--- config.mk ---
export PLATFORM = asap7
export DESIGN_NAME = width_arbiter
export DESIGN_NICKNAME = d
export VERILOG_FILES = /design/src/rtl/width_arbiter_pkg.sv /design/src/rtl/width_arbiter_rr_arbiter.sv /design/src/rtl/width_arbiter.sv
export SDC_FILE = /design/constraint.sdc
export NUM_CORES = 1
export LEC_CHECK = 0
export BUFFER_PORTS_ARGS = -buffer_cell BUFx2_ASAP7_75t_R
export CELL_PAD_IN_SITES_DETAIL_PLACEMENT = 1
export CELL_PAD_IN_SITES_GLOBAL_PLACEMENT = 1
export CORE_MARGIN = 1
export CORE_UTILIZATION = 43
export CORNER = BC
export CTS_CLUSTER_DIAMETER = 5
export DETAILED_ROUTE_END_ITERATION = 7
export MAX_ROUTING_LAYER = M5
export PLACE_DENSITY = 0.95
export SLEW_MARGIN = 40
export SYNTH_ARGS = -nofsm -noshare
export SYNTH_HDL_FRONTEND = slang
export SYNTH_HIERARCHICAL = 1
export SYNTH_MINIMUM_KEEP_SIZE = 0
export SYNTH_SLANG_ARGS = --single-unit
export TNS_END_PERCENT = 10
--- constraint.sdc ---
# times in ps, capacitances in fF
create_clock -name clk -period 600 [get_ports clk]
set_input_delay 90 -clock clk [delete_from_list [all_inputs] [get_ports clk]]
set_output_delay 90 -clock clk [all_outputs]
set_load 1 [all_outputs]
--- src/rtl/width_arbiter_pkg.sv ---
// rtl/width_arbiter_pkg.sv - shared FSM state type and parameter defaults for width_arbiter
package width_arbiter_pkg;

  // EMPTY: no word held; FULL: output register holds a word (out_valid=1)
  typedef enum logic {
    ST_EMPTY = 1'b0,
    ST_FULL  = 1'b1
  } state_e;

  localparam int NUM_REQ_DEFAULT   = 4;
  localparam int SIZE_IN_DEFAULT   = 32;
  localparam int MAX_BURST_DEFAULT = 4;

endpackage

--- src/rtl/width_arbiter_rr_arbiter.sv ---
// rtl/width_arbiter_rr_arbiter.sv - rotating-priority search: first request at or after start wins
module rr_arbiter
  import width_arbiter_pkg::*;
#(
  parameter int N = NUM_REQ_DEFAULT,
  localparam int IW = $clog2(N)
) (
  input  logic [N-1:0]  req_i,
  input  logic [IW-1:0] start_i,
  output logic [N-1:0]  grant_o,
  output logic [IW-1:0] grant_idx_o
);

  logic [IW:0]   sum;
  logic [IW-1:0] cur;
  logic          found;

  // Walk the request vector from start_i with wrap; the first set bit is the one-hot winner
  always_comb begin
    grant_o     = '0;
    grant_idx_o = '0;
    found       = 1'b0;
    sum         = '0;
    cur         = '0;
    for (int off = 0; off < N; off++) begin
      sum = {1'b0, start_i} + (IW+1)'(off);
      if (sum >= (IW+1)'(N)) begin
        sum = sum - (IW+1)'(N);
      end
      cur = sum[IW-1:0];
      if (!found && req_i[cur]) begin
        found        = 1'b1;
        grant_o[cur] = 1'b1;
        grant_idx_o  = cur;
      end
    end
  end

endmodule

--- src/rtl/width_arbiter.sv ---
// rtl/width_arbiter.sv - round-robin N:1 word arbiter with one-word output register; burst option WIDTH_ARBITER_BURST_EN
module width_arbiter
  import width_arbiter_pkg::*;
#(
  parameter int NUM_REQ   = NUM_REQ_DEFAULT,
  parameter int SIZE_IN   = SIZE_IN_DEFAULT,
  parameter int MAX_BURST = MAX_BURST_DEFAULT
) (
  input  logic                       clk,
  input  logic                       reset,
  input  logic [NUM_REQ-1:0]         req_valid,
  input  logic [NUM_REQ*SIZE_IN-1:0] req_data,
  output logic [NUM_REQ-1:0]         req_ready,
  output logic                       out_valid,
  output logic [SIZE_IN-1:0]         out_data,
  output logic [$clog2(NUM_REQ)-1:0] out_id,
  input  logic                       out_ready
);

  localparam int IW = $clog2(NUM_REQ);
  localparam logic [IW-1:0] LAST_IDX = IW'(NUM_REQ - 1);

  state_e              state_q, state_d;
  logic [SIZE_IN-1:0]  data_q, data_d;
  logic [IW-1:0]       id_q, id_d;
  logic [IW-1:0]       last_q, last_d;

  logic [IW-1:0]       next_ptr;
  logic [IW-1:0]       start;
  logic [NUM_REQ-1:0]  grant;
  logic [IW-1:0]       grant_idx;
  logic                can_load;
  logic                xfer;

  assign next_ptr = (last_q == LAST_IDX) ? '0 : last_q + 1'b1;

`ifdef WIDTH_ARBITER_BURST_EN
  localparam int BW = $clog2(MAX_BURST + 1);

  logic [BW-1:0] burst_q, burst_d;
  logic          hold;

  // Stay on the previous winner while it keeps requesting and its run is not yet MAX_BURST long;
  // a zero count means no run in progress, so reset state does not favour the last index
  assign hold  = req_valid[last_q] && (burst_q != '0) && (burst_q < BW'(MAX_BURST));
  assign start = hold ? last_q : next_ptr;

  // Count consecutive words to the same requester; any fresh round-robin win starts a new run
  always_comb begin
    burst_d = burst_q;
    if (xfer) begin
      burst_d = hold ? burst_q + 1'b1 : BW'(1);
    end
  end

  // Burst counter register
  always_ff @(posedge clk) begin
    if (!reset) begin
      burst_q <= '0;
    end else begin
      burst_q <= burst_d;
    end
  end
`else
  assign start = next_ptr;
`endif

  rr_arbiter #(
    .N(NUM_REQ)
  ) u_rr (
    .req_i      (req_valid),
    .start_i    (start),
    .grant_o    (grant),
    .grant_idx_o(grant_idx)
  );

  // A new word may enter when the register is empty or being drained this cycle
  assign can_load  = reset && ((state_q == ST_EMPTY) || out_ready);
  assign req_ready = can_load ? grant : '0;
  assign xfer      = |req_ready;

  assign out_valid = (state_q == ST_FULL);
  assign out_data  = data_q;
  assign out_id    = id_q;

  // Next-state: load on transfer, drain to EMPTY when consumed with nothing to replace it
  always_comb begin
    state_d = state_q;
    data_d  = data_q;
    id_d    = id_q;
    last_d  = last_q;
    case (state_q)
      ST_EMPTY: if (xfer) state_d = ST_FULL;
      ST_FULL:  if (out_ready && !xfer) state_d = ST_EMPTY;
      default:  state_d = ST_EMPTY;
    endcase
    if (xfer) begin
      data_d = req_data[grant_idx*SIZE_IN +: SIZE_IN];
      id_d   = grant_idx;
      last_d = grant_idx;
    end
  end

  // State, output word and round-robin pointer registers
  always_ff @(posedge clk) begin
    if (!reset) begin
      state_q <= ST_EMPTY;
      data_q  <= '0;
      id_q    <= '0;
      last_q  <= LAST_IDX;
    end else begin
      state_q <= state_d;
      data_q  <= data_d;
      id_q    <= id_d;
      last_q  <= last_d;
    end
  end

endmodule

* Word-level counts from Yosys, hierarchy flattened *
Cells that the tools add are included.
Widths: inputs -> output; s select.

storage, ports and cells
  memories kept = 0
  word-level logic and storage cells = 81
  register bits = 37
  bits in read-only memories = 0
  latch bits = 0
  output and inout port bits = 39
  input bits = 135
  RAM bits = 0

cells by class
  multiplexer cells = 36
  div/mod/pow operators = 0
  $add $sub $neg = 8
  shift operators = 1
  multipliers = 0
  order comparisons = 12
  equal/unequal tests = 1
  bitwise logic cells = 4
  reductions and logical operators = 15

operators with widths
  kind                 number
  $shiftx 128x8->32    1
  $mux 4               5
  $mux 2               9
  $mux 1               13
  $lt 2x3->1 const B   4
  $or 4x4->4           3
  $ge 3x3->1 const B   3
  $logic_and 1x1->1    9
  $bmux 1 s2           4
  $demux 1 s2          4
  $ge 2x1->1 const B   4
  $sub 2x1->2 const B  4
  $add 2x2->3 const B  2
  $logic_not 1->1      4
  $reduce_or 4->1      1
  $add 2x1->3 const B  1
  $ge 2x3->1 const B   1
  $add 2x1->2 const B  1
  $eq 2x2->1 const B   1
  $pmux 1 s2           1
  $logic_or 1x1->1     1
  $not 1->1            1

* Depth between registers and ports, before layout *
Gate-level depths: netlist of the first run.

  depth after elaboration = 22
  depth in mapped cells = 10
  depth with buffers taken out = 7

* Hierarchy *
The synthesis of the first run kept the hierarchy.

modules (own cells, without submodules)
  module         area each (µm²)  instances  sequential area each (µm²)  cells an instance
  width_arbiter  52.080           1          10.789                      325
  rr_arbiter     3.149            1          0.000                       28

* Worst setup path before layout of the first run *
No wires, ideal clock.

  path kind = register to register
  start = reg last_q[0]
  end = reg data_q[0] (netlist: out_data[0])
  path slack = 335.8 ps
  stages on the path, launching flop included = 11
  clock period less this slack = 264.2 ps
  library setup time = 15.2 ps
  buffers on the path = 3
  arrival = 249.0 ps
  data required time = 584.8 ps
  path through = DFFHQNx1 -> XOR2x2 -> BUFx12f -> INVx8 -> AO22x2 -> OA211x2 -> OR4x1 -> BUFx6f -> BUFx12f -> AOI211x1 -> AO31x2

between the ends
  word-level cells in the longest chain between the ends = 18
  elaborated cells between the ends (all ways) = 69
  those cells by class = add/sub (8); order compare (12); eq/ne (1); shift (1); mux (33); bitwise (3); reduce/logical (11)

RTL lines
  what                                                                  RTL line                        source
  from (decl)                                                           width_arbiter.sv:26             logic [IW-1:0] last_q, last_d;
  from (signal assigned)                                                width_arbiter.sv:115            last_q <= last_d;
  $add 2x1->2 / $eq 2x2->1 (equally long branches)                      width_arbiter.sv:35             assign next_ptr = (last_q == LAST_IDX) ? '0 : last_q + 1'b1;
  $mux 2 *                                                              width_arbiter.sv:35
  via next_ptr[1]                                                       width_arbiter.sv:28             logic [IW-1:0] next_ptr;
  parallel branches: the longest is 13 deep, another holds $add 2x1->3  n/a
  $mux 4 *                                                              width_arbiter_rr_arbiter.sv:31  if (!found && req_i[cur]) begin
  via grant[0]                                                          width_arbiter.sv:30             logic [NUM_REQ-1:0] grant;
  $mux 4 *                                                              width_arbiter.sv:79             assign req_ready = can_load ? grant : '0;
  $reduce_or 4->1 *                                                     width_arbiter.sv:80             assign xfer = |req_ready;
  to (signal assigned)                                                  width_arbiter.sv:113            data_q <= data_d;
  to (decl)                                                             width_arbiter.sv:24             logic [SIZE_IN-1:0] data_q, data_d;

Mark *: on every way through the listed nets, which the timed path passes. The select of a mux whose other input is x is not followed.
A chain may end at the register's enable or synchronous reset.

* Worst setup path in the final report of the first run *
  start = reg last_q[0]
  end = reg data_q[30] (netlist: out_data[30])

Same word-level chain as after synthesis.

==> impl_summary.log, run 1 <==
INFO  metric run_status = finished, final reports clean
INFO  metric power.total = between 0.0006 and 0.0007 W
INFO  metric largest_net_degree_at_the_start_of_global_routing = 65
INFO  metric netlist.area_leader.share = a little over a quarter
INFO  metric num_io_pins = between 150 and 200
INFO  metric ir_drop = between 4 and 5 mV
INFO  metric drtAntennaViolNets = 0
INFO  metric hold_viol = 0
INFO  metric cts_hold_buf = 0
INFO  metric critical_path.cell_chain = XOR2x2 -> INVx8 -> AO22x2 -> OA211x2 -> OR4x1 -> BUFx3 -> AND2x2 -> AO31x2
INFO  metric cp_class = flip-flop to flip-flop
INFO  metric yosys_register_bits = 37
INFO  metric initial_utilization = approximately 44%
INFO  metric hold-worst-slack = approximately 41 ps
INFO  metric clock_sinks = 37
INFO  metric yosysWarnings = 33
INFO  metric critical_path.top_delay_family = simple AND/OR/NAND/NOR gates
INFO  metric drt-pass1-iter-count = 3
INFO  metric critical_path.slowest_cell = AND2x2
INFO  metric drt-wirelength-per-cell = between 2 and 2.5 um
INFO  metric setup_viol_count_final = 0
INFO  metric vias_after_detailed_routing = about 3800
INFO  metric groute.usage.overall = 11.8%
INFO  metric layoutNonFillerInstCount = between 500 and 600
INFO  metric chipHeight = 13.3 um
INFO  metric design.core.area = 125 sq um
INFO  metric slew-limit-headroom = 51.1%
INFO  metric register_area = roughly 11 sq um
INFO  metric yosysTopAreaCell = AO211x2
INFO  metric ctsResizeCount = 0
INFO  metric die-area = 178 sq um
INFO  metric grt_pass1_wl = ~2100 um
INFO  metric fp.dieW = roughly 13 um
INFO  metric filler_cell_count = about 850
INFO  metric synthesis.instances = ~350
INFO  metric yosysSeqAreaShare = 19.5%
INFO  metric total_leakage_power = around 34 nW
INFO  metric synth.cell_area = 55.2 sq um
INFO  metric hold_path.class = flip-flop to flip-flop
INFO  metric drv_slew = 0
INFO  metric place_inst = about 570
INFO  metric detail_route.vias_per_cell = approximately 6.6
INFO  metric clockBufferDepth = 2
INFO  metric syn_to_final_growth = 23.1%
INFO  metric fin_crit_sh = around three fifths
INFO  metric totalWireLength = around 1300 um
INFO  metric critical_path.endpoint_type = flip-flop
INFO  metric tightestPinTransition = approximately 160 ps
INFO  metric multi_input_comb_area = approximately 38 sq um
INFO  metric crit_path_max_incr_delay = between 70 and 80 ps
INFO  metric drive_gt1_share = 73.1%
INFO  metric worst-path-buf-inv = 2
INFO  metric setup_total_negative_slack = 0 ps
INFO  metric initialDrtViolationCount = 50
INFO  metric gr-total-overflow = 0
INFO  metric synth_cell_types = 27
INFO  metric nets = approximately 640
INFO  metric period_minus_slack = ~360 ps
INFO  metric synth.avg_cell_area = around 0.16 sq um
INFO  metric grt_setup_unrepaired = false
INFO  metric critical_path.startpoint_type = flip-flop
INFO  metric max_clock_freq = ~2.8 GHz
INFO  metric cellPowerDensity = 9510 nW/um^2
INFO  metric gp_weighted_congestion = 0.542
INFO  metric required_time_of_the_critical_path = ~640 ps
INFO  metric timing.clock.skew = roughly 2.4 ps
INFO  metric finish.utilization = 54.4%
INFO  metric dp_hpwl = ~1000 um
INFO  metric synthesized_netlist_net_count = slightly below 500
INFO  metric number_of_global_route_vias_before_repair = about 4200
INFO  metric clkLatencyLatePin = 42 ps
INFO  metric max-cap-violations = 0
INFO  metric cts.root.buffer_cell = BUFx4
INFO  metric critical_path_peak_fanout = 39
INFO  metric critical_path_arrival = between 300 and 400 ps
INFO  metric clock_tree_from_tritoncts = done
INFO  metric top_cells_by_area_in_the_synthesized_netlist = AO211x2 27%, DFFHQNx1 20%, AO31x2 14%, AND2x2 11%, AOI211x1 11%
INFO  metric cts_inserted_buffers = 5
INFO  metric htreeDepth = 2
INFO  metric cts.repair_timing.setup_buffer_count = 0
INFO  metric drt_drc_violations_left = 0
INFO  metric placement_rows = 41
INFO  metric num_antenna_cells = 0
INFO  metric numPortBuffers = approximately 170
INFO  metric cts.clk_slew.worst_paths = about 17 ps
[through the flow]
| step | instance area (sq um) | setup WS, ps |
|---|---|---|
| detailed placement | 66.4 | 235 |
| global route | 68.0 | 231 |
| global placement | 66.4 | 243 |
| floorplan | 55.2 | 336 |
| CTS | 67.3 | 245 |
| finish | 68.0 | 243 |
[kinds of logic after synthesis]
family	after synthesis	synth area share, %
AO/OA/AOI/OAI	157	56.9
buffers and inverters	84	11.5
AND/OR/NAND/NOR	74	11.7
flip-flops	37	19.5
XOR/XNOR	1	0.290
[final cells by class]
cell class / instances / area share (%)
clock buffer: 8 / 1.44
inverter: 45 / 3.13
multi-input combinational: 232 / 56.0
sequential: 37 / 15.9
tap: 82 / 3.52
timing repair buffer: 179 / 20.0
[synth_stat cells]
cell       n
AND2x2    69
AND3x1     2
AO211x2   64
AO21x1     6
AO221x1    2
AO22x2     1
AO31x2    32
AOI211x1  34
AOI21x1    5
AOI22x1    2
BUFx12f    6
BUFx2     25
BUFx3      5
BUFx4f     1
BUFx6f     2
DFFHQNx1  37
INVx1     42
INVx2      2
INVx8      1
NAND2x1    1
NOR2x1     1
OA211x2    4
OA21x2     3
OAI21x1    3
OAI22x1    1
OR4x1      1
XOR2x2     1
[power by group]
part	internal [W]	total [W]	switching, W
registers	0.000156	0.000181	0.0000257
logic	0.000199	0.000394	0.000195
clock network	0.0000391	0.0000708	0.0000316
[layout by cell type (no fill, tap or decap), types with 5 or more instances in the layout]
cell type    n
BUFx2      173
AND2x2      69
AO211x2     64
INVx1       40
DFFHQNx1    37
AOI211x1    34
AO31x2      32
AO21x1       6
AOI21x1      5
BUFx4        5
[layer usage]
metal | wire length [um] | track usage (%) | up-vias
M2 | 489 | 18.2 | 1948
M4 | 88 | 2.66 | 93
M5 | 106 | 4.55 | 0
M7 | 0 | - | -
M3 | 637 | 18.8 | 221
M6 | 0 | - | 0
M1 | - | - | 1571
[worst paths after layout]
kind / endpoint / cells past startpoint / slack, ps / start
min: out_id[0]$_SDFFE_PN0P_ / 1 / 41 / out_id[0]$_SDFFE_PN0P_
min reg2reg: out_id[0]$_SDFFE_PN0P_ / 1 / 41 / out_id[0]$_SDFFE_PN0P_
max: out_data[30]$_SDFFE_PN0P_ / 8 / 243 / last_q[0]$_SDFFE_PN1P_
max reg2reg: out_data[30]$_SDFFE_PN0P_ / 8 / 243 / last_q[0]$_SDFFE_PN1P_
[state kept, by name, indices dropped and copies added, names as in the netlist]
register   count
out_valid      1
out_data      32
last_q         2
out_id         2
(Power assumes the default switching activity.)
==> run 2, diff against run 1 <==
Settings changed: ABC_AREA set to 1, CORE_UTILIZATION 43 to 34, PLACE_DENSITY 0.95 to 0.89.
Clock period 600 ps to 320 ps, I/O delays scaled along.
==> impl_summary.log, run 2 <==
INFO  metric yosys_register_bits = 37
INFO  metric cell_area_placed = 72.2 sq um
INFO  metric setup_viol_count_final = 20
INFO  metric crit-reg2reg-launch = last_q[0]$_SDFFE_PN1P_
INFO  metric critical_path.startpoint_type = flip-flop
INFO  metric fin_crit_sh = 101%
INFO  metric drt-pass1-iter-count = 3
INFO  metric max_clock_freq = roughly 3 GHz
INFO  metric postSynth.asyncResetShare = 0%
INFO  metric initial_utilization = a little over a third
INFO  metric worst-path-buf-inv = 6
INFO  metric required_time_of_the_critical_path = between 300 and 400 ps
INFO  metric critical_path_arrival = around 360 ps
INFO  metric holdPathEnd = out_valid$_SDFF_PN0_
INFO  metric cts_inserted_buffers = 5
INFO  metric syn_to_final_growth = 34.3%
INFO  metric hold-worst-slack = between 20 and 25 ps
INFO  metric yosysWarnings = 33
INFO  metric dp_hpwl = 1270 um
INFO  metric chipHeight = ~15 um
INFO  metric vias_after_detailed_routing = roughly 5000
INFO  metric drt-wirelength-per-cell = 1.87 um
INFO  metric totalWireLength = approximately 1600 um
INFO  metric hold_path.class = input port to flip-flop
INFO  metric number_of_global_route_vias_before_repair = 4899
INFO  metric slew-limit-headroom = between 60% and 70%
INFO  metric critical_path.endpoint_type = flip-flop
INFO  metric hold_path_startpoint = out_ready
INFO  metric num_io_pins = ~170
INFO  metric yosysSeqAreaShare = a little under a fifth
INFO  metric synthesis.instances = between 500 and 600
INFO  metric htreeDepth = 2
INFO  metric final_common_cell = BUFx2
INFO  metric max-cap-violations = 0
INFO  metric detail_route.vias_per_cell = just under 6
INFO  metric drv_slew = 0
INFO  metric layout.cells.most_common_list = 172 x BUFx2, 113 x NAND2x1, 76 x INVx1
INFO  metric synthesized_netlist_net_count = about 700
INFO  metric finalWorstSetupSlack = -3.99 ps
INFO  metric grt_pass1_wl = approximately 2400 um
INFO  metric tightestPinTransition = ~100 ps
INFO  metric clock_sinks = 37
INFO  metric period_minus_slack = approximately 320 ps
INFO  metric design.core.area = between 150 and 200 sq um
INFO  metric synth.avg_cell_area = around 0.10 sq um
INFO  metric drt_drc_violations_left = 0
INFO  metric netlist.area_leader.share = between 10% and 20%
INFO  metric failed_checks = setup timing
INFO  metric critical_path_peak_fanout = 17
INFO  metric nets = about 890
INFO  metric clockBufferDepth = 2
INFO  metric flip_flop_count_of_the_largest_register_all_copies_and_words_added = 32
INFO  metric clock_tree_from_tritoncts = done
INFO  metric place_inst = 810
INFO  metric fp.dieW = between 15 and 20 um
INFO  metric num_antenna_cells = 0
INFO  metric worst_case_reg_to_reg_path_depth = 17
INFO  metric yosysTopAreaCell = DFFHQNx1
INFO  metric cp_class = flip-flop to flip-flop
INFO  metric timing.clock.skew = around 2.2 ps
INFO  metric top_cells_by_area_in_the_synthesized_netlist = DFFHQNx1 19%, NAND2x1 17%, OR2x2 10%, AOI21x1 9.1%, OAI21x1 8.1%
INFO  metric gr-total-overflow = 0
INFO  metric regToRegSetupSlack = -4 ps
INFO  metric crit_path_max_incr_delay = around 42 ps
INFO  metric grt_setup_unrepaired = true
INFO  metric cts.clk_slew.worst_paths = ~18 ps
INFO  metric postSynth.topFlopCell = DFFHQNx1
INFO  metric groute.usage.overall = 10.9%
INFO  metric placement_rows = 47
INFO  metric hold_viol = 0
INFO  metric drive_gt1_share = 51.3%
INFO  metric drtAntennaViolNets = 0
INFO  metric layoutNonFillerInstCount = approximately 850
INFO  metric finalInstanceArea = slightly below 80 sq um
INFO  metric critical_path.cell_chain = XOR2x2 -> BUFx3 -> AOI21x1 -> NAND2x1 -> NAND2x2 -> BUFx6f -> OAI21x1 -> NAND2x1 -> NAND3x1 -> INVx1 -> BUFx3 -> AOI21x1 -> NOR2x2 -> BUFx6f -> BUFx12f -> AND2x2 -> NOR2x1
INFO  metric cts.root.buffer_cell = BUFx4
INFO  metric critical_path.top_delay_family = simple AND/OR/NAND/NOR gates
INFO  metric numPortBuffers = about 170
INFO  metric whs_path_depth = 3
INFO  metric die-area = approximately 230 sq um
INFO  metric leading_cell_types_by_count_after_synthesis = 115 x NAND2x1, 80 x INVx1, 66 x OR2x2, 46 x NOR2x1, 45 x AOI21x1
INFO  metric critical_path.slowest_cell = DFFHQNx1
INFO  metric run_status = finished, violations left
INFO  metric gp_weighted_congestion = 0.633
INFO  metric initialDrtViolationCount = between 90 and 100
INFO  metric clkLatencyLatePin = 43 ps
INFO  metric setup_total_negative_slack = -37.2 ps
INFO  metric largest_net_degree_at_the_start_of_global_routing = 79
INFO  metric synth.cell_area = roughly 58 sq um
INFO  metric timing.rr.end = out_data[9]$_SDFFE_PN0P_
INFO  metric synth.most_common_cell = NAND2x1
INFO  metric cts_hold_buf = 0
INFO  metric synth_cell_types = 25
## run 2: layer usage
metal / up-vias / wire length, um / GRT usage (%)
M6: 0 / 0 / -
M4: 103 / 143 / 2.89
M7: - / 0 / -
M2: 2548 / 619 / 18.5
M3: 256 / 703 / 15.4
M5: 0 / 128 / 4.13
M1: 2084 / - / -
## run 2: worst register-to-register path, delay by kind of cell (launching register included)
kind	cells	stage delay, ps
AOI/OAI and AO/OA	3	40
and+or+nand+nor	7	107
xor gates and xnor gates	1	34
DFF	1	42
buffers and inverters	6	91
## run 2: kinds of logic after synthesis
kind of cell / synth area share (%)
buf+inv: 11.8
simple gates: 45.2
compound gates: 23.4
flops: 18.7
xor+xnor: 0.834
## run 2: how the worst max path moves through the flow
stage / from / endpoint / slack, ps / cells past startpoint
after floorplan: last_q[0]$_SDFFE_PN1P_ / out_data[21]$_SDFFE_PN0P_ / 1 / 17
after global placement: last_q[0]$_SDFFE_PN1P_ / out_data[9]$_SDFFE_PN0P_ / 8 / 14
after detailed placement: last_q[0]$_SDFFE_PN1P_ / out_data[10]$_SDFFE_PN0P_ / 2 / 15
after CTS: last_q[1]$_SDFFE_PN1P_ / req_ready[1] / 0.1 / 10
after global routing: last_q[0]$_SDFFE_PN1P_ / out_data[9]$_SDFFE_PN0P_ / -14 / 17
final: last_q[0]$_SDFFE_PN1P_ / out_data[9]$_SDFFE_PN0P_ / -4 / 17
## run 2: layout make-up
cell class,count,area [sq um]
clock buffers,6,0.744
clock inverters,2,0.146
fillers,1286,87.0
well taps,94,2.74
inverters,81,3.63
flip-flops and latches,37,10.8
multi-input cells,405,40.3
repair buffers,226,19.1
## run 2: through the flow
stage          worst slack [ps]  utilization, %
2_1_floorplan              1.23               -
4_1_cts                   0.145            45.4
6_report                  -3.99            47.1
5_1_grt                   -14.1            47.1
3_5_place_dp               2.23            43.9
3_3_place_gp               8.29            43.9
## run 2: timing repair
action | 4_1_cts | 5_1_grt
pin swaps | 11 | 9
gates cloned | 0 | 1
gates resized for setup | 8 | 15
setup buffers | 12 | 20
endpoints found under the setup margin | 4 | 36
Power of run 2 is left out: the tool's default activity adds up to more than one toggle a clock period on the data nets, which glitch-free logic cannot reach.
